This design was run with a modified .lib file in place of the original IHP SG13G2 PDK's. Gate delays, capacitances and power were changed (see the excerpt below), so these are not the results of the original IHP SG13G2. The PDK's .lef, .gds and wire RC files are unchanged.

**src/rtl/mem_ctrl_pkg.sv**
```systemverilog
// Shared types for the RAM request front-end: request word, FIFO entry and
// outstanding-request table entry, plus default sizing.
package mem_ctrl_pkg;

   typedef logic [15:0] WORD;

   typedef struct packed {
      logic valid;
      logic we;
      WORD  addr;
   } out_entry_t;

   typedef struct packed {
      logic we;
      WORD  addr;
      WORD  data;
   } mrq_t;

   localparam int DEF_DEPTH   = 4;
   localparam int DEF_MAX_OUT = 8;

endpackage

```
**src/rtl/req_fifo.sv**
```systemverilog
// In-order request FIFO with a registered not-full flag used directly as the
// client ready, so a push is never accepted while the FIFO is full.
module req_fifo
   import mem_ctrl_pkg::*;
#(
   parameter int DEPTH = DEF_DEPTH
) (
   input  logic clk,
   input  logic reset,
   input  logic i_push,
   input  mrq_t i_data,
   input  logic i_pop,
   output logic o_ready,
   output logic o_empty,
   output mrq_t o_head
);

   localparam int          AW       = $clog2(DEPTH);
   localparam logic [AW:0] FULL_CNT = (AW+1)'(DEPTH);

   mrq_t          r_mem [DEPTH];
   logic [AW-1:0] r_wptr;
   logic [AW-1:0] r_rptr;
   logic [AW:0]   r_cnt;
   logic          r_ready;
   logic [AW:0]   w_cnt_nxt;
   logic          w_push;
   logic          w_pop;

   assign w_push    = i_push & r_ready;
   assign w_pop     = i_pop & (r_cnt != '0);
   assign w_cnt_nxt = r_cnt + (AW+1)'(w_push) - (AW+1)'(w_pop);

   always_ff @(posedge clk) begin
      if (reset) begin
         r_wptr  <= '0;
         r_rptr  <= '0;
         r_cnt   <= '0;
         r_ready <= 1'b0;
      end else begin
         if (w_push) r_wptr <= r_wptr + AW'(1);
         if (w_pop)  r_rptr <= r_rptr + AW'(1);
         r_cnt   <= w_cnt_nxt;
         r_ready <= (w_cnt_nxt != FULL_CNT);
      end
   end

   // Storage carries no reset; occupancy alone defines what is valid.
   always_ff @(posedge clk) begin
      if (w_push) r_mem[r_wptr] <= i_data;
   end

   assign o_ready = r_ready;
   assign o_empty = (r_cnt == '0);
   assign o_head  = r_mem[r_rptr];

endmodule

```
**src/rtl/ram_req_scheduler.sv**
```systemverilog
// Client-facing scheduler: buffers requests in order, issues them to the RAM
// ports while blocking any address already outstanding, and routes acks back.
module ram_req_scheduler
   import mem_ctrl_pkg::*;
#(
   parameter int DEPTH   = DEF_DEPTH,
   parameter int MAX_OUT = DEF_MAX_OUT
) (
   input  logic        clk,
   input  logic        reset,
   input  logic        cl_req_valid,
   output logic        cl_req_ready,
   input  logic        cl_req_we,
   input  logic [15:0] cl_req_addr,
   input  logic [15:0] cl_req_data,
   output logic        cl_rd_rsp_valid,
   output logic [15:0] cl_rd_rsp_addr,
   output logic [15:0] cl_rd_rsp_data,
   output logic        cl_wr_ack_valid,
   output logic [15:0] cl_wr_ack_addr,
   output logic        err_unmatched,
   output logic [15:0] wr_address,
   output logic [15:0] wr_data,
   output logic        wr_en,
   input  logic [15:0] wr_ret_address,
   input  logic        wr_ret_ack,
   output logic [15:0] rd_address,
   output logic        rd_en,
   input  logic [15:0] rd_ret_data,
   input  logic [15:0] rd_ret_address,
   input  logic        rd_ret_ack
);

   localparam int IW = (MAX_OUT > 1) ? $clog2(MAX_OUT) : 1;

   out_entry_t         r_tbl [MAX_OUT];
   mrq_t               w_req;
   mrq_t               w_head;
   logic               w_ready;
   logic               w_empty;
   logic               w_push;
   logic               w_issue;
   logic               w_hazard;
   logic               w_have_free;
   logic [IW-1:0]      w_free_idx;
   logic [MAX_OUT-1:0] w_wr_hit;
   logic [MAX_OUT-1:0] w_rd_hit;
   logic               w_wr_match;
   logic               w_rd_match;

   assign w_req        = '{we: cl_req_we, addr: cl_req_addr, data: cl_req_data};
   assign w_push       = cl_req_valid & w_ready;
   assign cl_req_ready = w_ready;

   req_fifo #(.DEPTH(DEPTH)) u_fifo (
      .clk     (clk),
      .reset   (reset),
      .i_push  (w_push),
      .i_data  (w_req),
      .i_pop   (w_issue),
      .o_ready (w_ready),
      .o_empty (w_empty),
      .o_head  (w_head)
   );

   // Descending scan leaves the lowest free slot in w_free_idx.
   always_comb begin
      w_hazard    = 1'b0;
      w_have_free = 1'b0;
      w_free_idx  = '0;
      w_wr_hit    = '0;
      w_rd_hit    = '0;
      for (int i = MAX_OUT-1; i >= 0; i--) begin
         if (r_tbl[i].valid && (r_tbl[i].addr == w_head.addr)) w_hazard = 1'b1;
         if (!r_tbl[i].valid) begin
            w_have_free = 1'b1;
            w_free_idx  = IW'(i);
         end
         w_wr_hit[i] = r_tbl[i].valid &  r_tbl[i].we & (r_tbl[i].addr == wr_ret_address);
         w_rd_hit[i] = r_tbl[i].valid & !r_tbl[i].we & (r_tbl[i].addr == rd_ret_address);
      end
   end

   assign w_wr_match = |w_wr_hit;
   assign w_rd_match = |w_rd_hit;
   assign w_issue    = !w_empty & w_have_free & !w_hazard;

   always_ff @(posedge clk) begin
      if (reset) begin
         for (int i = 0; i < MAX_OUT; i++) r_tbl[i] <= '0;
         wr_en           <= 1'b0;
         rd_en           <= 1'b0;
         wr_address      <= '0;
         wr_data         <= '0;
         rd_address      <= '0;
         cl_wr_ack_valid <= 1'b0;
         cl_wr_ack_addr  <= '0;
         cl_rd_rsp_valid <= 1'b0;
         cl_rd_rsp_addr  <= '0;
         cl_rd_rsp_data  <= '0;
         err_unmatched   <= 1'b0;
      end else begin
         // An allocated slot was free, so it can never be one being freed.
         for (int i = 0; i < MAX_OUT; i++) begin
            if (w_issue && (w_free_idx == IW'(i)))
               r_tbl[i] <= '{valid: 1'b1, we: w_head.we, addr: w_head.addr};
            else if ((wr_ret_ack && w_wr_hit[i]) || (rd_ret_ack && w_rd_hit[i]))
               r_tbl[i].valid <= 1'b0;
         end

         wr_en <= w_issue &  w_head.we;
         rd_en <= w_issue & !w_head.we;
         if (w_issue && w_head.we) begin
            wr_address <= w_head.addr;
            wr_data    <= w_head.data;
         end
         if (w_issue && !w_head.we) rd_address <= w_head.addr;

         cl_wr_ack_valid <= wr_ret_ack & w_wr_match;
         if (wr_ret_ack && w_wr_match) cl_wr_ack_addr <= wr_ret_address;

         cl_rd_rsp_valid <= rd_ret_ack & w_rd_match;
         if (rd_ret_ack && w_rd_match) begin
            cl_rd_rsp_addr <= rd_ret_address;
            cl_rd_rsp_data <= rd_ret_data;
         end

         if ((wr_ret_ack && !w_wr_match) || (rd_ret_ack && !w_rd_match))
            err_unmatched <= 1'b1;
      end
   end

endmodule

```
**config.mk**
```make
export PLATFORM = ihp-sg13g2
export DESIGN_NAME = ram_req_scheduler
export DESIGN_NICKNAME = d
export VERILOG_FILES = /design/src/rtl/mem_ctrl_pkg.sv /design/src/rtl/req_fifo.sv /design/src/rtl/ram_req_scheduler.sv
export SDC_FILE = /design/constraint.sdc
export NUM_CORES = 1
export LEC_CHECK = 0
export ABC_AREA = 1
export ABC_CLOCK_PERIOD_IN_PS = 2260
export BUFFER_PORTS_ARGS = -buffer_cell sg13g2_buf_4
export CELL_PAD_IN_SITES_DETAIL_PLACEMENT = 1
export CELL_PAD_IN_SITES_GLOBAL_PLACEMENT = 2
export CORE_ASPECT_RATIO = 1.5
export CORE_MARGIN = 25
export CORE_UTILIZATION = 35
export CTS_CLUSTER_DIAMETER = 120
export DETAILED_ROUTE_END_ITERATION = 6
export LIB_FILES = /design/modified/sg13g2_stdcell_typ_1p20V_25C.lib
export PLACE_DENSITY = 0.84
export SYNTH_ARGS = -nofsm -noshare
export SYNTH_HDL_FRONTEND = slang
export SYNTH_SLANG_ARGS = --single-unit
```
**constraint.sdc**
```tcl
create_clock -name clk -period 2.26 [get_ports clk]
set_input_delay 0.226 -clock clk [delete_from_list [all_inputs] [get_ports clk]]
set_output_delay 0.226 -clock clk [all_outputs]
set_load 0.005 [all_outputs]
```
**ihp-sg13g2_excerpts/config.mk**
```make
# Some lines of ihp-sg13g2/config.mk
# The design's config.mk overrides what is set with ?=.
export DONT_USE_CELLS += \
sg13g2_lgcp_1 \
sg13g2_sighold \
sg13g2_slgcp_1 \
sg13g2_dfrbp_2
export IO_PLACER_V ?= Metal2
export IO_PLACER_H ?= Metal3
export CORE_MARGIN ?= 17.5
export PLACE_DENSITY ?= 0.65
export MIN_ROUTING_LAYER    ?= Metal2
export MAX_ROUTING_LAYER    ?= Metal5
```
**ihp-sg13g2_excerpts/tech.lef**
```lef
# Some lines of ihp-sg13g2/lef/sg13g2_tech.lef
LAYER Metal2
  TYPE ROUTING ;
  DIRECTION VERTICAL ;
  PITCH 0.48 ;
  WIDTH 0.20 ;
END Metal2
LAYER Metal3
  TYPE ROUTING ;
  DIRECTION HORIZONTAL ;
  PITCH 0.42 ;
  WIDTH 0.20 ;
END Metal3
LAYER Metal4
  TYPE ROUTING ;
  DIRECTION VERTICAL ;
  PITCH 0.48 ;
  WIDTH 0.20 ;
END Metal4
LAYER Metal5
  TYPE ROUTING ;
  DIRECTION HORIZONTAL ;
  PITCH 0.42 ;
  WIDTH 0.20 ;
END Metal5
# Some lines of ihp-sg13g2/lef/sg13g2_stdcell.lef
SITE CoreSite
  CLASS CORE ;
  SIZE 0.48 BY 3.78 ;
END CoreSite
```
**ihp-sg13g2_excerpts/setRC.tcl**
```tcl
# Some lines of ihp-sg13g2/setRC.tcl
# kohm/um and pF/um, for estimates until the routed wires are extracted.
set_layer_rc -layer Metal2 -resistance 2.53519E-03 -capacitance 1.69121E-04
set_layer_rc -layer Metal3 -resistance 1.54329E-03 -capacitance 1.82832E-04
set_layer_rc -layer Metal4 -resistance 6.31424E-04 -capacitance 1.66454E-04
set_layer_rc -layer Metal5 -resistance 6.84051E-04 -capacitance 8.57431E-05
set_wire_rc -signal -resistance 2.07259E-03 -capacitance 1.73072E-04
set_wire_rc -clock -resistance 2.48603E-03 -capacitance 1.44812E-04
```
**ihp-sg13g2_excerpts/modified/cells.lib**
```liberty
/* modified .lib: these are not the original PDK's values */
/* An excerpt, not the whole library; the values are the modified ones that the flow read. Cells:
   for some kinds of gate, the type with the most total area after synthesis of run 1. Some cells of
   the worst setup path after layout of run 1 are included. Delay tables are given for some arcs of
   that path, cut to the rows and columns near its slews and loads. The other tables are samples,
   cut to their first index points. Other cells, attributes and tables are omitted. */
/* /design/modified/sg13g2_stdcell_typ_1p20V_25C.lib (modified) */
library (sg13g2_stdcell_typ_1p20V_25C) {
  delay_model : table_lookup;
  capacitive_load_unit (1,pf);
  leakage_power_unit : "1pW";
  time_unit : "1ns";
  voltage_unit : "1V";
  nom_voltage : 1.2;
  power_lut_template (POWER_7x7ds1) {
    variable_1 : input_transition_time;
    variable_2 : total_output_net_capacitance;
  }
  lu_table_template (TIMING_DELAY_7x7ds1) {
    variable_1 : input_net_transition;
    variable_2 : total_output_net_capacitance;
  }
  power_lut_template (passive_POWER_7x1ds1) {
    variable_1 : input_transition_time;
  }
  cell (sg13g2_a221oi_1) {
    area : 14.5152;
    cell_leakage_power : 121.549;
    pin (Y) {
      direction : "output";
      function : "!((A1*A2)+(B1*B2)+C1)";
      timing () {
        related_pin : "A1";
        timing_sense : negative_unate;
        timing_type : combinational;
        cell_rise (TIMING_DELAY_7x7ds1) {
          index_1 ("0.0186, 0.0966, 0.174");
          index_2 ("0.001, 0.0234");
          values ( \
            "0.134555, 0.387261", \
            "0.170273, 0.425628", \
            "0.195062, 0.454549" \
          );
        }
      }
    }
    pin (A1) {
      direction : "input";
      capacitance : 0.00261056;
    }
    pin (A2) {
      direction : "input";
      capacitance : 0.00264217;
    }
    pin (B1) {
      direction : "input";
      capacitance : 0.00257359;
    }
    pin (B2) {
      direction : "input";
      capacitance : 0.00265812;
    }
    pin (C1) {
      direction : "input";
      capacitance : 0.00251319;
    }
  }
  cell (sg13g2_and2_1) {
    area : 9.072;
    cell_leakage_power : 130.73;
    pin (X) {
      direction : "output";
      function : "(A*B)";
      timing () {
        related_pin : "A";
        timing_sense : positive_unate;
        timing_type : combinational;
        cell_rise (TIMING_DELAY_7x7ds1) {
          index_1 ("0.0186, 0.0966");
          index_2 ("0.001, 0.0234, 0.039");
          values ( \
            "0.0550269, 0.112118, 0.148392", \
            "0.0817444, 0.139643, 0.175854" \
          );
        }
      }
    }
    pin (A) {
      direction : "input";
      capacitance : 0.00195777;
    }
    pin (B) {
      direction : "input";
      capacitance : 0.00195281;
    }
  }
  cell (sg13g2_buf_2) {
    area : 9.072;
    pin (X) {
      direction : "output";
      function : "A";
      timing () {
        related_pin : "A";
        timing_sense : positive_unate;
        timing_type : combinational;
        cell_rise (TIMING_DELAY_7x7ds1) {
          index_1 ("0.0186, 0.0966");
          index_2 ("0.001, 0.0468");
          values ( \
            "0.0745708, 0.167849", \
            "0.124366, 0.219082" \
          );
        }
      }
    }
    pin (A) {
      direction : "input";
      capacitance : 0.00272403;
    }
  }
  cell (sg13g2_buf_8) {
    area : 23.5872;
    cell_leakage_power : 325.564;
    pin (X) {
      direction : "output";
      function : "A";
    }
    pin (A) {
      direction : "input";
      capacitance : 0.00890841;
    }
  }
  cell (sg13g2_dfrbpq_1) {
    area : 48.9888;
    cell_leakage_power : 250.153;
    pin (Q) {
      direction : "output";
      function : "IQ";
    }
    pin (CLK) {
      direction : "input";
      capacitance : 0.00193878;
      internal_power () {
        rise_power (passive_POWER_7x1ds1) {
          index_1 ("0.0186, 0.0966, 0.174");
          values ( \
            "0.00927931, 0.00895482, 0.008977" \
          );
        }
      }
    }
    pin (D) {
      direction : "input";
      capacitance : 0.000993734;
    }
    pin (RESET_B) {
      direction : "input";
      capacitance : 0.00356066;
    }
    ff (IQ,IQN) {
      clear : "RESET_B'";
      clocked_on : "CLK";
      next_state : "D";
    }
  }
  cell (sg13g2_dfrbpq_2) {
    area : 50.8032;
    pin (Q) {
      direction : "output";
      function : "IQ";
      timing () {
        related_pin : "CLK";
        timing_sense : non_unate;
        timing_type : rising_edge;
        cell_rise (TIMING_DELAY_7x7ds1) {
          index_1 ("0.0186, 0.0966, 0.174");
          index_2 ("0.0468, 0.078");
          values ( \
            "0.299056, 0.353505", \
            "0.345981, 0.400389", \
            "0.37807, 0.432426" \
          );
        }
      }
    }
    pin (CLK) {
      direction : "input";
      capacitance : 0.00194534;
    }
    pin (D) {
      direction : "input";
      capacitance : 0.000996296;
    }
    pin (RESET_B) {
      direction : "input";
      capacitance : 0.0035915;
    }
    ff (IQ,IQN) {
      clear : "RESET_B'";
      clocked_on : "CLK";
      next_state : "D";
    }
  }
  cell (sg13g2_inv_1) {
    area : 5.4432;
    cell_leakage_power : 30.2415;
    pin (Y) {
      direction : "output";
      function : "!(A)";
      timing () {
        related_pin : "A";
        timing_sense : negative_unate;
        timing_type : combinational;
        cell_fall (TIMING_DELAY_7x7ds1) {
          index_1 ("0.0186, 0.0966, 0.174");
          index_2 ("0.001, 0.0234, 0.039");
          values ( \
            "0.0171001, 0.0620475, 0.0916829", \
            "0.0341284, 0.101351, 0.133715", \
            "0.0433498, 0.13063, 0.168708" \
          );
        }
      }
    }
    pin (A) {
      direction : "input";
      capacitance : 0.00226529;
    }
  }
  cell (sg13g2_mux2_1) {
    area : 18.144;
    cell_leakage_power : 197.071;
    pin (X) {
      direction : "output";
      function : "(!S*A0)+(S*A1)";
      timing () {
        related_pin : "A0";
        timing_sense : positive_unate;
        timing_type : combinational;
        cell_rise (TIMING_DELAY_7x7ds1) {
          index_1 ("0.0186, 0.0966");
          index_2 ("0.001, 0.0234, 0.039");
          values ( \
            "0.0793178, 0.150218, 0.194784", \
            "0.114972, 0.186207, 0.23087" \
          );
        }
      }
    }
    pin (A0) {
      direction : "input";
      capacitance : 0.00283616;
    }
    pin (A1) {
      direction : "input";
      capacitance : 0.0029423;
    }
    pin (S) {
      direction : "input";
      capacitance : 0.00515132;
    }
  }
  cell (sg13g2_nand2_1) {
    area : 7.2576;
    cell_leakage_power : 45.4975;
    pin (Y) {
      direction : "output";
      function : "!(A*B)";
      internal_power () {
        related_pin : "B";
        rise_power (POWER_7x7ds1) {
          index_1 ("0.0186, 0.0966, 0.174");
          index_2 ("0.001, 0.0234, 0.039");
          values ( \
            "0.00166879, 0.00179501, 0.0017739", \
            "0.00153828, 0.00167855, 0.001683", \
            "0.00163781, 0.0016258, 0.00165754" \
          );
        }
      }
    }
    pin (A) {
      direction : "input";
      capacitance : 0.00216445;
    }
    pin (B) {
      direction : "input";
      capacitance : 0.00223359;
    }
  }
  cell (sg13g2_nand3_1) {
    area : 9.072;
    pin (Y) {
      direction : "output";
      function : "!(A*B*C)";
      timing () {
        related_pin : "C";
        timing_sense : negative_unate;
        timing_type : combinational;
        cell_fall (TIMING_DELAY_7x7ds1) {
          index_1 ("0.0186, 0.0966");
          index_2 ("0.001, 0.0234");
          values ( \
            "0.053722, 0.180962", \
            "0.0779193, 0.210337" \
          );
        }
      }
    }
    pin (A) {
      direction : "input";
      capacitance : 0.00215983;
    }
    pin (B) {
      direction : "input";
      capacitance : 0.00225712;
    }
    pin (C) {
      direction : "input";
      capacitance : 0.00223438;
    }
  }
  cell (sg13g2_nand3b_1) {
    area : 12.7008;
    pin (Y) {
      direction : "output";
      function : "!(!A_N*B*C)";
      timing () {
        related_pin : "B";
        timing_sense : negative_unate;
        timing_type : combinational;
        cell_rise (TIMING_DELAY_7x7ds1) {
          index_1 ("0.0186, 0.0966, 0.174");
          index_2 ("0.001, 0.0234");
          values ( \
            "0.0274258, 0.0876505", \
            "0.053615, 0.128414", \
            "0.0679506, 0.161224" \
          );
        }
      }
    }
    pin (A_N) {
      direction : "input";
      capacitance : 0.00166692;
    }
    pin (B) {
      direction : "input";
      capacitance : 0.00222982;
    }
    pin (C) {
      direction : "input";
      capacitance : 0.00224238;
    }
  }
  cell (sg13g2_nor2_1) {
    area : 7.2576;
    cell_leakage_power : 53.071;
    pin (Y) {
      direction : "output";
      function : "!(A+B)";
      timing () {
        related_pin : "B";
        timing_sense : negative_unate;
        timing_type : combinational;
        cell_fall (TIMING_DELAY_7x7ds1) {
          index_1 ("0.0186, 0.0966");
          index_2 ("0.001, 0.0234");
          values ( \
            "0.0247907, 0.0833269", \
            "0.048812, 0.135353" \
          );
        }
      }
    }
    pin (A) {
      direction : "input";
      capacitance : 0.00319271;
    }
    pin (B) {
      direction : "input";
      capacitance : 0.00306501;
    }
  }
  cell (sg13g2_o21ai_1) {
    area : 9.072;
    cell_leakage_power : 54.4552;
    pin (Y) {
      direction : "output";
      function : "!((A1+A2)*B1)";
      timing () {
        related_pin : "A2";
        timing_sense : negative_unate;
        timing_type : combinational;
        cell_fall (TIMING_DELAY_7x7ds1) {
          index_1 ("0.0186, 0.0966, 0.174");
          index_2 ("0.001, 0.0234");
          values ( \
            "0.0530852, 0.180459", \
            "0.0844636, 0.2278", \
            "0.101616, 0.26683" \
          );
        }
      }
      internal_power () {
        related_pin : "B1";
        rise_power (POWER_7x7ds1) {
          index_1 ("0.0186, 0.0966");
          index_2 ("0.001, 0.0234, 0.039");
          values ( \
            "0.00214041, 0.00278949, 0.00277986", \
            "0.00194658, 0.00249118, 0.00254044" \
          );
        }
      }
    }
    pin (A1) {
      direction : "input";
      capacitance : 0.00293325;
    }
    pin (A2) {
      direction : "input";
      capacitance : 0.00290632;
    }
    pin (B1) {
      direction : "input";
      capacitance : 0.00279238;
    }
  }
  cell (sg13g2_or4_1) {
    area : 14.5152;
    cell_leakage_power : 91.8407;
    pin (X) {
      direction : "output";
      function : "(A+B+C+D)";
      timing () {
        related_pin : "A";
        timing_sense : positive_unate;
        timing_type : combinational;
        cell_rise (TIMING_DELAY_7x7ds1) {
          index_1 ("0.0186, 0.0966, 0.174");
          index_2 ("0.001, 0.0234");
          values ( \
            "0.074305, 0.15091", \
            "0.121693, 0.19813", \
            "0.154439, 0.232234" \
          );
        }
      }
    }
    pin (A) {
      direction : "input";
      capacitance : 0.00232906;
    }
    pin (B) {
      direction : "input";
      capacitance : 0.00224744;
    }
    pin (C) {
      direction : "input";
      capacitance : 0.00221795;
    }
    pin (D) {
      direction : "input";
      capacitance : 0.00214406;
    }
  }
  cell (sg13g2_tiehi) {
    area : 7.2576;
    cell_leakage_power : 33.6783;
    pin (L_HI) {
      direction : "output";
      function : "1";
    }
  }
  cell (sg13g2_xnor2_1) {
    area : 14.5152;
    cell_leakage_power : 111.017;
    pin (Y) {
      direction : "output";
      function : "!(A^B)";
      timing () {
        related_pin : "A";
        timing_sense : non_unate;
        timing_type : combinational;
        cell_rise (TIMING_DELAY_7x7ds1) {
          index_1 ("0.0186, 0.0966");
          index_2 ("0.001, 0.0234, 0.039");
          values ( \
            "0.0549401, 0.188279, 0.27911", \
            "0.0827572, 0.220769, 0.311968" \
          );
        }
      }
    }
    pin (A) {
      direction : "input";
      capacitance : 0.00404769;
    }
    pin (B) {
      direction : "input";
      capacitance : 0.00366358;
    }
  }
}
```
Results with the modified .lib:
; ---- Word level (Yosys, flattened, before mapping)
; Memory sizes are Yosys's and may differ from the RTL's. A register that Yosys moved wholly into a read port is not among the register bits.
; Cells that the tools add are included.
; Widths: inputs -> output; s select.
[word_totals]
register_bits = 109
ram_bits = 276
inputBits = 86
out_inout_bits = 102
wordCells = 277
memories = 2
[mem_list]
columns = name, words, width, rd, rd_ports_with_merged_regs, wr, line_no
row1 = r_tbl, 8, 18, 8, 0, 8, ram_req_scheduler.sv:36  ; out_entry_t r_tbl [MAX_OUT];
row2 = u_fifo.r_mem, 4, 33, 1, 1, 1, req_fifo.sv:21  ; mrq_t r_mem [DEPTH];
[op_classes]
add_sub_neg = 4
eq_ne = 32
n_mux = 102
bitwise = 57
reduce_logical = 65
[ops]
columns = operator, count
row1 = $eq 16x16->1, 24
row2 = $mux 18, 8
row3 = $mux 1, 84
row4 = $and 1x1->1, 41
row5 = $logic_and 1x1->1, 38
row6 = $mux 3, 8
row7 = $or 1x1->1, 16
row8 = $reduce_or 8->1, 2
row9 = $logic_not 1->1, 13
row10 = $eq 3x3->1 const B, 4
row11 = $logic_or 1x1->1, 9
row12 = $eq 3x2->1 const B, 2
row13 = $logic_not 3->1, 2
row14 = $add 2x1->2 const B, 2
row15 = $mux 2, 2
row16 = $add 3x1->3, 1
row17 = $eq 3x1->1 const B, 1
row18 = $ne 3x3->1 const B, 1
row19 = $reduce_bool 3->1, 1
row20 = $sub 3x1->3, 1

; ---- Longest topological paths before layout
; Gate-level depths: netlist of run 1.
; An unclocked memory read counts as a cell.
[depth]
ltp_word = 19
mapped_depth = 32
depth_no_buf = 26

; ---- Cells and area by module
; A second synthesis of run 1 with hierarchy kept.
[hier_totals]
cells_unflattened = 3674
hier_area_um2 = 50082.9
[by_module_without_submodules]
columns = mod, n_inst, cells_per_inst, area_each_um2, seq_area_each_um2
row1 = ram_req_scheduler, 1, 2919, 37752.2, 12002.3
row2 = req_fifo, 1, 755, 12330.7, 6956.4

; ---- Worst setup path before layout of run 1
; No wires, ideal clock.
[synth_timing]
path_type = reg2reg
startpoint = register with a tool-made name
endpoint = memory r_tbl[0][69] (netlist name)
arrival_ns = 2.106
required_time_ns = 2.102
path_slack_ns = -0.003
stages_incl_launch_ff = 24
n_path_buf = 9
period_less_slack_ns = 2.263
cell_sequence = dfrbpq_1 -> buf_8 -> buf_16 -> buf_16 -> nand2_2 -> nand3_1 -> buf_8 -> nand2_2 -> buf_8 -> buf_16 -> xnor2_1 -> nand3b_1 -> nor2_1 -> nand3_1 -> nand3_1 -> nor2_2 -> nand3_1 -> inv_2 -> nand2_2 -> buf_8 -> nand2_2 -> buf_8 -> buf_16 -> o21ai_1
[synth_lines]
columns = item, line_no
row1 = end: declaration, ram_req_scheduler.sv:36

; ---- The excerpt's cells in the synthesized netlist of run 1
[synth_cells_by_type]
columns = lib_cell, count, area_um2
row1 = dfrbpq_1, 387, 18958.7
row2 = nand2_1, 1082, 7852.7
row3 = o21ai_1, 448, 4064.3
row4 = inv_1, 521, 2835.9
row5 = nand3_1, 310, 2812.3
row6 = xnor2_1, 99, 1437.0
row7 = buf_8, 53, 1250.1
row8 = nor2_1, 82, 595.1
row9 = a221oi_1, 34, 493.5
row10 = buf_2, 34, 308.4
row11 = nand3b_1, 24, 304.8
row12 = mux2_1, 16, 290.3
row13 = and2_1, 10, 90.7
row14 = or4_1, 5, 72.6
row15 = tiehi, 1, 7.3
row16 = types not in the excerpt (21), 585, 6219.2
row17 = all cells, 3691, 47592.9

; ---- Worst setup path after layout of run 1, arc by arc
; Loads are pin plus wire capacitance. Wire resistance can move a delay away from a plain table lookup.
[layout_launch]
path_type = reg2reg
launch_clk_at_ns = 0.4282
[layout_path_arcs]
columns = lib_cell, pins, edge_in_out, wire_delay_in_ns, in_slew_ns, fanout, load_pF, cell_delay_ns
row1 = dfrbpq_2, CLK to Q, rise to rise, 0.0000, 0.0347, 6, 0.0582, 0.3284
row2 = buf_8, A to X, rise to rise, 0.0002, 0.1558, 8, 0.0374, 0.1690
row3 = buf_1, A to X, rise to rise, 0.0005, 0.0491, 2, 0.0071, 0.1070
row4 = nand2_1, A to Y, rise to fall, 0.0001, 0.0511, 1, 0.0030, 0.0457
row5 = nand3_1, B to Y, fall to rise, 0.0000, 0.0346, 3, 0.0199, 0.0859
row6 = buf_2, A to X, rise to rise, 0.0003, 0.0954, 2, 0.0090, 0.1402
row7 = nand3_1, A to Y, rise to fall, 0.0001, 0.0435, 2, 0.0206, 0.1635
row8 = nand3_1, C to Y, fall to rise, 0.0004, 0.1783, 1, 0.0058, 0.0947
row9 = nor2_1, B to Y, rise to fall, 0.0001, 0.0675, 1, 0.0053, 0.0544
row10 = nand3b_1, B to Y, fall to rise, 0.0001, 0.0414, 1, 0.0034, 0.0419
row11 = inv_1, A to Y, rise to fall, 0.0000, 0.0335, 1, 0.0067, 0.0328
row12 = nand3_1, A to Y, fall to rise, 0.0001, 0.0247, 1, 0.0098, 0.0500
row13 = buf_4, A to X, rise to rise, 0.0001, 0.0567, 1, 0.0292, 0.1518
row14 = nand3_1, C to Y, rise to fall, 0.0014, 0.0606, 2, 0.0194, 0.1732
row15 = nor2_2, B to Y, fall to rise, 0.0006, 0.1675, 2, 0.0095, 0.1110
row16 = buf_1, A to X, rise to rise, 0.0001, 0.0888, 2, 0.0114, 0.1468
row17 = nand2b_2, B to Y, rise to fall, 0.0002, 0.0748, 1, 0.0098, 0.0610
row18 = inv_4, A to Y, fall to rise, 0.0001, 0.0464, 4, 0.0471, 0.0510
row19 = buf_1, A to X, rise to rise, 0.0008, 0.0506, 1, 0.0039, 0.0954
row20 = nand3_1, A to Y, rise to fall, 0.0000, 0.0354, 3, 0.0190, 0.1509
row21 = nand2_2, A to Y, fall to rise, 0.0001, 0.1664, 3, 0.0345, 0.1214
row22 = buf_8, A to X, rise to rise, 0.0003, 0.1042, 6, 0.0398, 0.1480
row23 = o21ai_1, A2 to Y, rise to fall, 0.0010, 0.0472, 1, 0.0063, 0.0960
[layout_path_end]
arrival_ns = 3.0550
required_time_ns = 2.5322
path_slack_ns = -0.5229

Results with the modified .lib:
==> qor.yml, run 1 <==
run_status:
  violations: "setup timing"
  run_status: "finished with violations"
routing:
  vias_per_cell: 6.12
  ant_nets: 0
  drc: 0
  totalWireLength_mm: 185
  wl_per_cell_um: 38.2
  drt_first_pass_iters: 7
  first_iter_violations: 2665
  num_vias: 29700
clock_network:
  cts_tree: "done"
  clock-sinks: 387
  cts_buffer_depth: 3
  cts_root_buffer: "buf_16"
  clk_latency_ns: 0.44
  cts_max_level: 3
  numCtsBuffers: 58
  cts.reportedPaths.clkPinSlew_ns: 0.04
final_layout:
  register_area_sq_um: 19000
  stdcell_count: 4845
  final_nets: 4924
  antenna_cells: 0
  utilization_pct: 44.9
  num-fill-cells: 10100
  drive_gt1_share_pct: 12.1
  syn2layout_area_growth_pct: 27.6
  multi_input_area_sq_um: 21800
placed_design:
  port_buffers: 187
  gp_congestion: 0.670
  dp_hpwl_mm: 152
  pre_cts_slack_ns: -0.682
  dp.cells: 4717
synthesis:
  syn_area_sq_um: 47600
  synth_common_cells: "1082 x nand2_1, 521 x inv_1, 448 x o21ai_1, 387 x dfrbpq_1, 310 x nand3_1"
  synth.distinct_cells: 36
  synth.avg_cell_area_sq_um: 12.9
  synth.most_common_cell: "nand2_1"
  netlist.area_leader.share_pct: 39.8
  yosysTopAreaCell: "dfrbpq_1"
  syn_inst: 3691
  yosysWarnings: 1
  ys_seq_area_share_pct: 39.8
  dominantRegCellSynth: "dfrbpq_1"
  ys_ff_latch: 387
  synthTopCellsByArea: "dfrbpq_1 40%, nand2_1 16%, o21ai_1 8.5%"
critical_path:
  worstSetupPathType: "reg -> reg"
  cp.required_ns: 2.53
  critPathMaxStageDelay_ns: 0.33
  start_kind: "flop"
  cp-end-kind: "flop"
  worstPathArrival_ns: 3.06
  critPathMaxFanout: 8
  crit_path_cell_trace: "buf_8 > buf_1 > nand2_1 > nand3_1 > buf_2 > nand3_1 > nand3_1 > nor2_1 > nand3b_1 > inv_1 > nand3_1 > buf_4 > nand3_1 > nor2_2 > buf_1 > nand2b_2 > inv_4 > buf_1 > nand3_1 > nand2_2 > buf_8 > o21ai_1"
  crit_path_top_delay_cell: "dfrbpq_2"
  crit_top_cell: "nand3_1"
global_route:
  grt_use_metal2_pct: 32.6
  grt_util_metal4_pct: 3.94
  use_metal3_pct: 18.8
  grt_pass1_vias: 28500
  grt.busiest_layer: "Metal2"
  grt_overflow: 0
  grt_antenna_before_repair: 0
  grt.total_usage_pct: 13.4
  grt_pass1_wl_mm: 252
  grt_max_degree: 9
pwr:
  power-per-cell-area_nw_per_um2: 543
  switching_share_pct: 35.0
  combPwrFrac_pct: 47.2
  finalPower_uw: 33000
  clock_power_share_pct: 21.7
  seqPwrFrac_pct: 31.1
  power.leakage_uw: 2.55
  p_int_uw: 21400
  vdd_ir_drop_max_v: 0.0226
  p_switching_uw: 11500
sta:
  tightest_slew_ns: 0.669
  max_freq_mhz: 359
  fin_crit_ns: 2.78
  max_slew_margin_pct: 73.3
  drv_fanout: 0
  final-max-slew-violation-count: 0
  setup_viol: 227
  finalHoldViolCount: 0
  finClkSkew_ns: 0.0189
  period_share_pct: 123
  rsz0062_at_grt: "yes"
  finalWorstSetupSlack_ns: -0.523
  hold-worst-slack_ns: 0.0715
floorplanning:
  n_tap_cell: 0
  die_area_sq_um: 176000
  num_rows: 119
  initial_core_util_pct: 35.2
  core_sq_um: 135000
  die_w_um: 351
  ioPinCount: 188
  die_h_um: 502
flow_run:
  cap_violations: 0
min_path:
  hold_path.class: "in -> reg"
-- state kept, by name (all words and copies together), names as in the netlist, 2 cells and up, named ones only --
name,count
u_fifo.r_rptr,2
cl_wr_ack_addr,16
u_fifo.r_mem,132
u_fifo.r_wptr,2
rd_address,16
r_tbl,144
wr_address,16
cl_rd_rsp_data,16
u_fifo.r_cnt,3
cl_rd_rsp_addr,16
wr_data,16
-- path summary, 6_finish.rpt --
kind / start / end / slack, ns / cells after the start
worst max-delay path: flop / r_tbl[1][12]$_SDFFCE_PN0P_ / -0.52 / 22
worst min-delay path: cl_req_addr[3] / u_fifo.r_mem[1][19]$_DFFE_PP_ / 0.07 / 3
worst max register to register: flop / r_tbl[1][12]$_SDFFCE_PN0P_ / -0.52 / 22
worst min register to register: u_fifo.r_mem[3][1]$_DFFE_PP_ / u_fifo.r_mem[3][1]$_DFFE_PP_ / 0.35 / 2
-- what timing repair did --
| action | 4_1_cts | 5_1_grt |
|---|---|---|
| hold buffers | 31 | 8 |
| endpoints found under the setup margin | 223 | 246 |
| endpoints found under the hold margin | 47 | 17 |
| setup buffers | 11 | 13 |
| pin swaps | 10 | 8 |
| gates cloned | 0 | 0 |
| resized for setup | 22 | 26 |
-- power groups by stage --
stage | Sequential (uW) | Combinational, uW | Clock, uW
floorplan | 9900 | 7970 | 0
global placement | 10300 | 14500 | 0
detailed placement | 10300 | 14700 | 0
CTS | 10200 | 15000 | 7190
global route | 10400 | 16600 | 7460
finish | 10200 | 15600 | 7160
-- final cells by class --
class | instances | area share (%)
Clock buffer | 66 | 4.88
Clock inverter | 1 | 0.0119
Inverter | 552 | 5.19
Multi-Input combinational cell | 2468 | 35.9
Sequential cell | 387 | 31.2
Tie cell | 387 | 4.62
Timing Repair Buffer | 984 | 18.1
-- worst max-delay path: cells and delay by family (launching register included) --
| family | cells | cell delay (ns) |
|---|---|---|
| and+or+nand+nor | 12 | 1.14 |
| buffers and inverters | 9 | 1.05 |
| DFF | 1 | 0.33 |
| AOI/OAI and AO/OA | 1 | 0.10 |
-- layer usage --
layer / up-vias / wire length (um)
Metal2: 13900 / 86200
Metal5: - / 684
Metal1: 13900 / -
Metal4: 80 / 26000
Metal3: 1813 / 72200
-- cells in the final DEF, fill, tap and decap left out, drive strengths merged, types with 17 or more instances in the layout --
cell / count
dlygate4sd3: 39
nand3: 310
o21ai: 448
a221oi: 34
inv: 553
nand3b: 24
buf: 1011
xnor2: 99
nor4: 17
nand2: 1132
nor3: 19
nand2b: 104
dfrbpq: 387
nor2: 83
a21o: 17
nand4: 106
tiehi: 387
-- stage by stage --
stage                     setup TNS (ns)  instance area [sq um]
after global routing             -115.31                  60700
final                             -84.45                  60700
after CTS                         -74.40                  60400
after global placement            -96.48                  56700
after detailed placement         -112.53                  56700
after floorplan                        0                  50400
-- cells by family after synthesis --
group | share of synthesized area, %
AO/OA/AOI/OAI | 10.4
XOR/XNOR | 3.42
buffers and inverters | 14.4
flip-flops | 39.8
multiplexers | 0.610
other | 0.0152
AND/OR/NAND/NOR | 31.3
(Power assumes the default switching activity.)
==> run 2: changes to the inputs <==
Settings changed: CTS_BUF_LIST set to sg13g2_buf_4 sg13g2_buf_8 sg13g2_buf_16, PLACE_DENSITY 0.84 to unset, PLACE_DENSITY_LB_ADDON set to 0.1.
Results with the modified .lib:
==> run 2 against run 1 <==
Compared with the run above: critical path type unchanged; sequential power about the same; design area is 4.7% higher; cell count is 3.2% higher; critical endpoint is now r_tbl[1][31]$_SDFFCE_PN0P_; the flow still finishes with violations (setup timing); non-clock buffer count is 149 higher; global-route usage up 0.98 points; maximum frequency shrank 3.3%; sequential share of layout area is 1.4 points lower.
==> qor.yml, run 2 (synthesized netlist as in run 1, its figures left out) <==
global_route:
  grt_pass1_wl_mm: 268
  grt.total_usage_pct: 14.4
  grt_pass1_vias: 29500
  grt_max_degree: 9
  grt_overflow: 0
  grt_antenna_before_repair: 2
final_layout:
  multi_input_area_sq_um: 22100
  final_common_cell: "nand2_1"
  drive_gt1_share_pct: 15.2
  mostFrequentLayoutCells: "1004 x nand2_1, 597 x buf_1, 513 x inv_1"
  regMostFlops: "r_tbl"
  antenna_cells: 0
  final_nets: 5075
  stdcell_count: 4998
  register_area_sq_um: 19000
  largest_reg_flops: 144
  num-fill-cells: 9963
  reg_top3: "r_tbl: 144 flops, u_fifo.r_mem: 132 flops"
  syn2layout_area_growth_pct: 33.6
floorplanning:
  ioPinCount: 188
  die_h_um: 502
  n_tap_cell: 0
  initial_core_util_pct: 35.2
  num_rows: 119
  core_sq_um: 135000
  die_w_um: 351
  die_area_sq_um: 176000
placed_design:
  dp_hpwl_mm: 161
  dp.cells: 4846
  port_buffers: 187
  gp_congestion: 0.648
min_path:
  hold_path.class: "in -> reg"
  hold-path-endpoint: "u_fifo.r_mem[2][13]$_DFFE_PP_"
  worstHoldPathCells: 3
  min_from: "cl_req_data[13]"
sta:
  finalWorstSetupSlack_ns: -0.618
  rsz0062_at_grt: "yes"
  finClkSkew_ns: 0.0288
  max_freq_mhz: 347
  fin_crit_ns: 2.88
  period_share_pct: 127
  final-max-slew-violation-count: 0
  tightest_slew_ns: 0.671
  finalHoldViolCount: 0
  max_slew_margin_pct: 73.3
  setup_viol: 202
  drv_fanout: 0
critical_path:
  r2r_cells: 24
  start_kind: "flop"
  crit_path_top_delay_cell: "dfrbpq_2"
  path_buf_inv: 10
  crit_top_cell: "nand3_1"
  cp-end-kind: "flop"
  critPathMaxStageDelay_ns: 0.32
  crit_path_cell_trace: "buf_8 > buf_8 > nand2_2 > nand3_1 > buf_2 > buf_2 > nand3_1 > nand3_1 > nor2_1 > nand3b_1 > inv_1 > nand3_1 > nand3_1 > nor2_2 > nand2b_2 > inv_4 > buf_1 > nand3_1 > buf_8 > nand2_2 > inv_4 > buf_8 > nand2_1 > o21ai_1"
  worstPathArrival_ns: 3.16
  critPathMaxFanout: 7
  reg2reg_slack_ns: -0.62
  critical-path-top-delay-family: "simple AND/OR/NAND/NOR gates"
  worstSetupPathType: "reg -> reg"
  timing.rr.end: "r_tbl[1][31]$_SDFFCE_PN0P_"
  cp.required_ns: 2.55
flow_run:
  cap_violations: 0
routing:
  num_vias: 30400
  vias_per_cell: 6.08
  ant_nets: 0
  first_iter_violations: 2801
  drc: 0
  wl_per_cell_um: 39.5
  totalWireLength_mm: 197
  drt_first_pass_iters: 5
pwr:
  vdd_ir_drop_max_v: 0.0385
  finalPower_uw: 35000
  power-per-cell-area_nw_per_um2: 550
  power.leakage_uw: 2.47
clock_network:
  cts.reportedPaths.clkPinSlew_ns: 0.03
  numCtsBuffers: 60
  cts_tree: "done"
  clock-sinks: 387
  cts_buffer_depth: 3
  cts_max_level: 3
  clk_latency_ns: 0.45
  cts_root_buffer: "buf_16"
run_status:
  violations: "setup timing"
  run_status: "finished with violations"
-- run 2: final cells by class --
type / count / share of cell area (%)
clock buffers: 67 / 4.70
tie cells: 387 / 4.42
inverters: 552 / 5.08
repair buffers: 1133 / 21.2
flip-flops and latches: 387 / 29.8
clock inverters: 4 / 0.0571
multi-input cells: 2468 / 34.8
-- run 2: worst max path at each step --
stage,slack [ns],cells after the start,to,start
after detailed placement,-0.78,21,r_tbl[1][19]$_SDFFCE_PN0P_,flop
after floorplan,0.0004,27,r_tbl[0][69]$_SDFFCE_PN0P_,flop
after CTS,-0.51,24,r_tbl[1][27]$_SDFFCE_PN0P_,flop
final,-0.62,24,r_tbl[1][31]$_SDFFCE_PN0P_,flop
after global routing,-0.71,24,r_tbl[1][22]$_SDFFCE_PN0P_,flop
after global placement,-0.65,25,r_tbl[1][25]$_SDFFCE_PN0P_,flop
-- run 2: layer usage --
metal   up-vias  GRT usage [%]  wire, um
Metal5        -          0.158      1430
Metal4      106           2.84     22700
Metal3     1744           21.0     79700
Metal2    14300           35.2     93600
Metal1    14200              -         -
-- run 2: report_power, final --
part	total, uW	internal, uW	switching (uW)
registers	10200	9510	665
clock network	7250	5140	2100
logic	17600	8220	9330
-- run 2: timing repair --
action | in CTS | in global routing
hold endpoints to repair | 45 | 4
hold buffers | 31 | 4
setup buffers | 44 | 14
resized for setup | 172 | 85
setup endpoints to repair | 222 | 251
pin swaps | 23 | 25
-- run 2: stage by stage --
stage	instance area [sq um]	hold slack, ns	utilization (%)	setup WS (ns)	setup TNS [ns]
finish	63600	0.0714	47.1	-0.618	-97.03
global route	63600	0.000749	47.1	-0.714	-121.00
CTS	63000	0.00420	46.6	-0.509	-76.98
detailed placement	58000	0.337	42.9	-0.782	-128.97
global placement	58000	0.332	42.9	-0.646	-112.83
floorplan	50400	0.318	-	0.000360	0
-- run 2: worst reg2reg max path: stages, from the launching register on --
cell and delay (ns):
dfrbpq_2 0.32, buf_8 0.18, buf_8 0.11, nand2_2 0.04
nand3_1 0.05, buf_2 0.13, buf_2 0.12, nand3_1 0.23
nand3_1 0.10, nor2_1 0.06, nand3b_1 0.04, inv_1 0.03
nand3_1 0.09, nand3_1 0.18, nor2_2 0.19, nand2b_2 0.09
inv_4 0.06, buf_1 0.09, nand3_1 0.12, buf_8 0.19
nand2_2 0.04, inv_4 0.06, buf_8 0.11, nand2_1 0.03
o21ai_1 0.06
==> run 3: changes to the inputs <==
Settings changed: CORE_ASPECT_RATIO 1.5 to unset.
Results with the modified .lib:
==> run 3 against run 2 <==
Compared with the run above: the flow still finishes with violations (setup timing); cell count is 0.28% higher; first-iteration DRC count down 12%; utilization about the same.
==> qor.yml, run 3 (synthesized netlist as in run 1, its figures left out) <==
routing:
  first_iter_violations: 2458
  num_vias: 29800
  wl_per_cell_um: 38.5
  drc: 0
  vias_per_cell: 5.95
  drt_first_pass_iters: 5
  ant_nets: 0
  totalWireLength_mm: 193
pwr:
  vdd_ir_drop_max_v: 0.0576
  power.leakage_uw: 2.46
  power-per-cell-area_nw_per_um2: 538
final_layout:
  drive_gt1_share_pct: 15.5
  regMostFlops: "r_tbl"
  reg_top3: "r_tbl: 144 flops, u_fifo.r_mem: 132 flops"
  largest_reg_flops: 144
  antenna_cells: 0
  mostFrequentLayoutCells: "1002 x nand2_1, 604 x buf_1, 512 x inv_1"
  utilization_pct: 47.1
  final_common_cell: "nand2_1"
  syn2layout_area_growth_pct: 33.5
  stdcell_count: 5012
  final_nets: 5087
global_route:
  grt_pass1_wl_mm: 263
  grt_max_degree: 9
  grt_antenna_before_repair: 0
  grt.total_usage_pct: 13.9
  grt_overflow: 0
  grt_pass1_vias: 29800
floorplanning:
  die_area_sq_um: 175000
  die_h_um: 419
  ioPinCount: 188
  n_tap_cell: 0
  core_sq_um: 135000
  die_w_um: 419
  num_rows: 97
  initial_core_util_pct: 35.3
clock_network:
  cts_tree: "done"
  cts.reportedPaths.clkPinSlew_ns: 0.03
  clk_latency_ns: 0.44
  clock-sinks: 387
  cts_max_level: 3
  cts_buffer_depth: 3
  cts_root_buffer: "buf_16"
  numCtsBuffers: 59
critical_path:
  critPathMaxFanout: 6
  crit_end: "rd_address[9]$_SDFFE_PP0P_"
  path_buf_inv: 10
  worstPathArrival_ns: 3.10
  crit_path_cell_trace: "buf_8 > inv_8 > buf_8 > nand2_1 > nand3_1 > nand2_2 > inv_2 > nand2_1 > nand3_1 > nor2_1 > nand4_1 > nand3_1 > nor2_2 > buf_1 > buf_1 > nand2_2 > buf_2 > inv_4 > buf_8 > o21ai_1 > inv_1"
  critPathMaxStageDelay_ns: 0.25
  cp-end-kind: "flop"
  reg2reg_slack_ns: -0.56
  start_kind: "flop"
  worstSetupPathType: "reg -> reg"
  critical_path_depth: 21
  critical-path-top-delay-family: "simple AND/OR/NAND/NOR gates"
  crit_path_top_delay_cell: "dfrbpq_2"
  timing.rr.end: "rd_address[9]$_SDFFE_PP0P_"
  cp.required_ns: 2.54
  r2r_cells: 21
placed_design:
  dp_hpwl_mm: 158
  dp.cells: 4853
  port_buffers: 187
  gp_congestion: 0.640
  pre_cts_slack_ns: -0.751
sta:
  rsz0062_at_grt: "yes"
  max_freq_mhz: 354
  finalWorstSetupSlack_ns: -0.562
  setup_tns_ns: -91.98
  fin_crit_ns: 2.82
  tightest_slew_ns: 0.556
  finClkSkew_ns: 0.0212
  max_slew_margin_pct: 77.8
  final-max-slew-violation-count: 0
  drv_fanout: 0
  period_share_pct: 125
  setup_viol: 202
  finalHoldViolCount: 0
flow_run:
  cap_violations: 0
run_status:
  run_status: "finished with violations"
  violations: "setup timing"
min_path:
  hold_path.class: "in -> reg"
[run 3: changes by cell type in the layout (fill, tap and decap cells not counted), moves of 2 or more]
cell / delta
nand2_1: -2
buf_4: +2
nand2_2: +2
buf_16: -3
buf_2: +11
inv_2: +4
buf_1: +7
buf_8: -5
nor2_2: +7
nor2_1: -7
[run 3: tightest hold or removal path: cells and delay by family]
family / cells / cell delay [ns]
buffers and inverters: 2 / 0.13
AOI/OAI and AO/OA: 1 / 0.09
[run 3: worst min-delay path by stage]
stage                                             from                            end  slack (ns)  depth (start not counted)
final                                   cl_req_addr[2]  u_fifo.r_mem[1][18]$_DFFE_PP_        0.08                          3
after detailed placement  u_fifo.r_mem[3][6]$_DFFE_PP_   u_fifo.r_mem[3][6]$_DFFE_PP_        0.34                          2
after CTS                               cl_req_data[4]   u_fifo.r_mem[0][4]$_DFFE_PP_      0.0006                          3
after floorplan           u_fifo.r_mem[3][0]$_DFFE_PP_   u_fifo.r_mem[3][0]$_DFFE_PP_        0.32                          2
after global placement    u_fifo.r_mem[3][6]$_DFFE_PP_   u_fifo.r_mem[3][6]$_DFFE_PP_        0.33                          2
after global routing                    cl_req_addr[9]  u_fifo.r_mem[3][25]$_DFFE_PP_       0.002                          3
[run 3: repair_timing]
item                                    CTS  global route
endpoints found under the setup margin  205           248
hold buffers                             31             4
pin swaps                                26            41
setup buffers                            34            31
resized for setup                       167           107
hold endpoints to repair                 55             4
[run 3: layout make-up]
class,instances,area (sq um)
repair buffers,1146,13400
clock buffers,66,2960
clock inverters,6,39.9
fillers,9942,71400
inverters,552,3220
tie cells,387,2810
flip-flops and latches,387,19000
multi-input cells,2468,22100
[run 3: per-layer routing]
metal / up-vias / wire length (um) / share of wire [%] / GRT usage [%]
Metal1: 14200 / - / - / -
Metal2: 14000 / 86100 / 45 / 31.0
Metal3: 1442 / 90100 / 47 / 23.9
Metal4: 122 / 15000 / 7.8 / 1.11
Metal5: - / 1620 / 0.84 / 0.125
[run 3: power breakdown]
group	switching, uW	internal (uW)
clock network	2070	5100
logic	9010	7820
registers	663	9510
total	11700	22400
[run 3: metrics by stage]
step	hold WS (ns)	total power (uW)	instance area [sq um]
final	0.0764	34200	63500
after global routing	0.00247	35800	63500
after CTS	0.000648	33100	62700
after detailed placement	0.337	25000	58000
after global placement	0.331	24900	58000
after floorplan	0.318	17900	50400
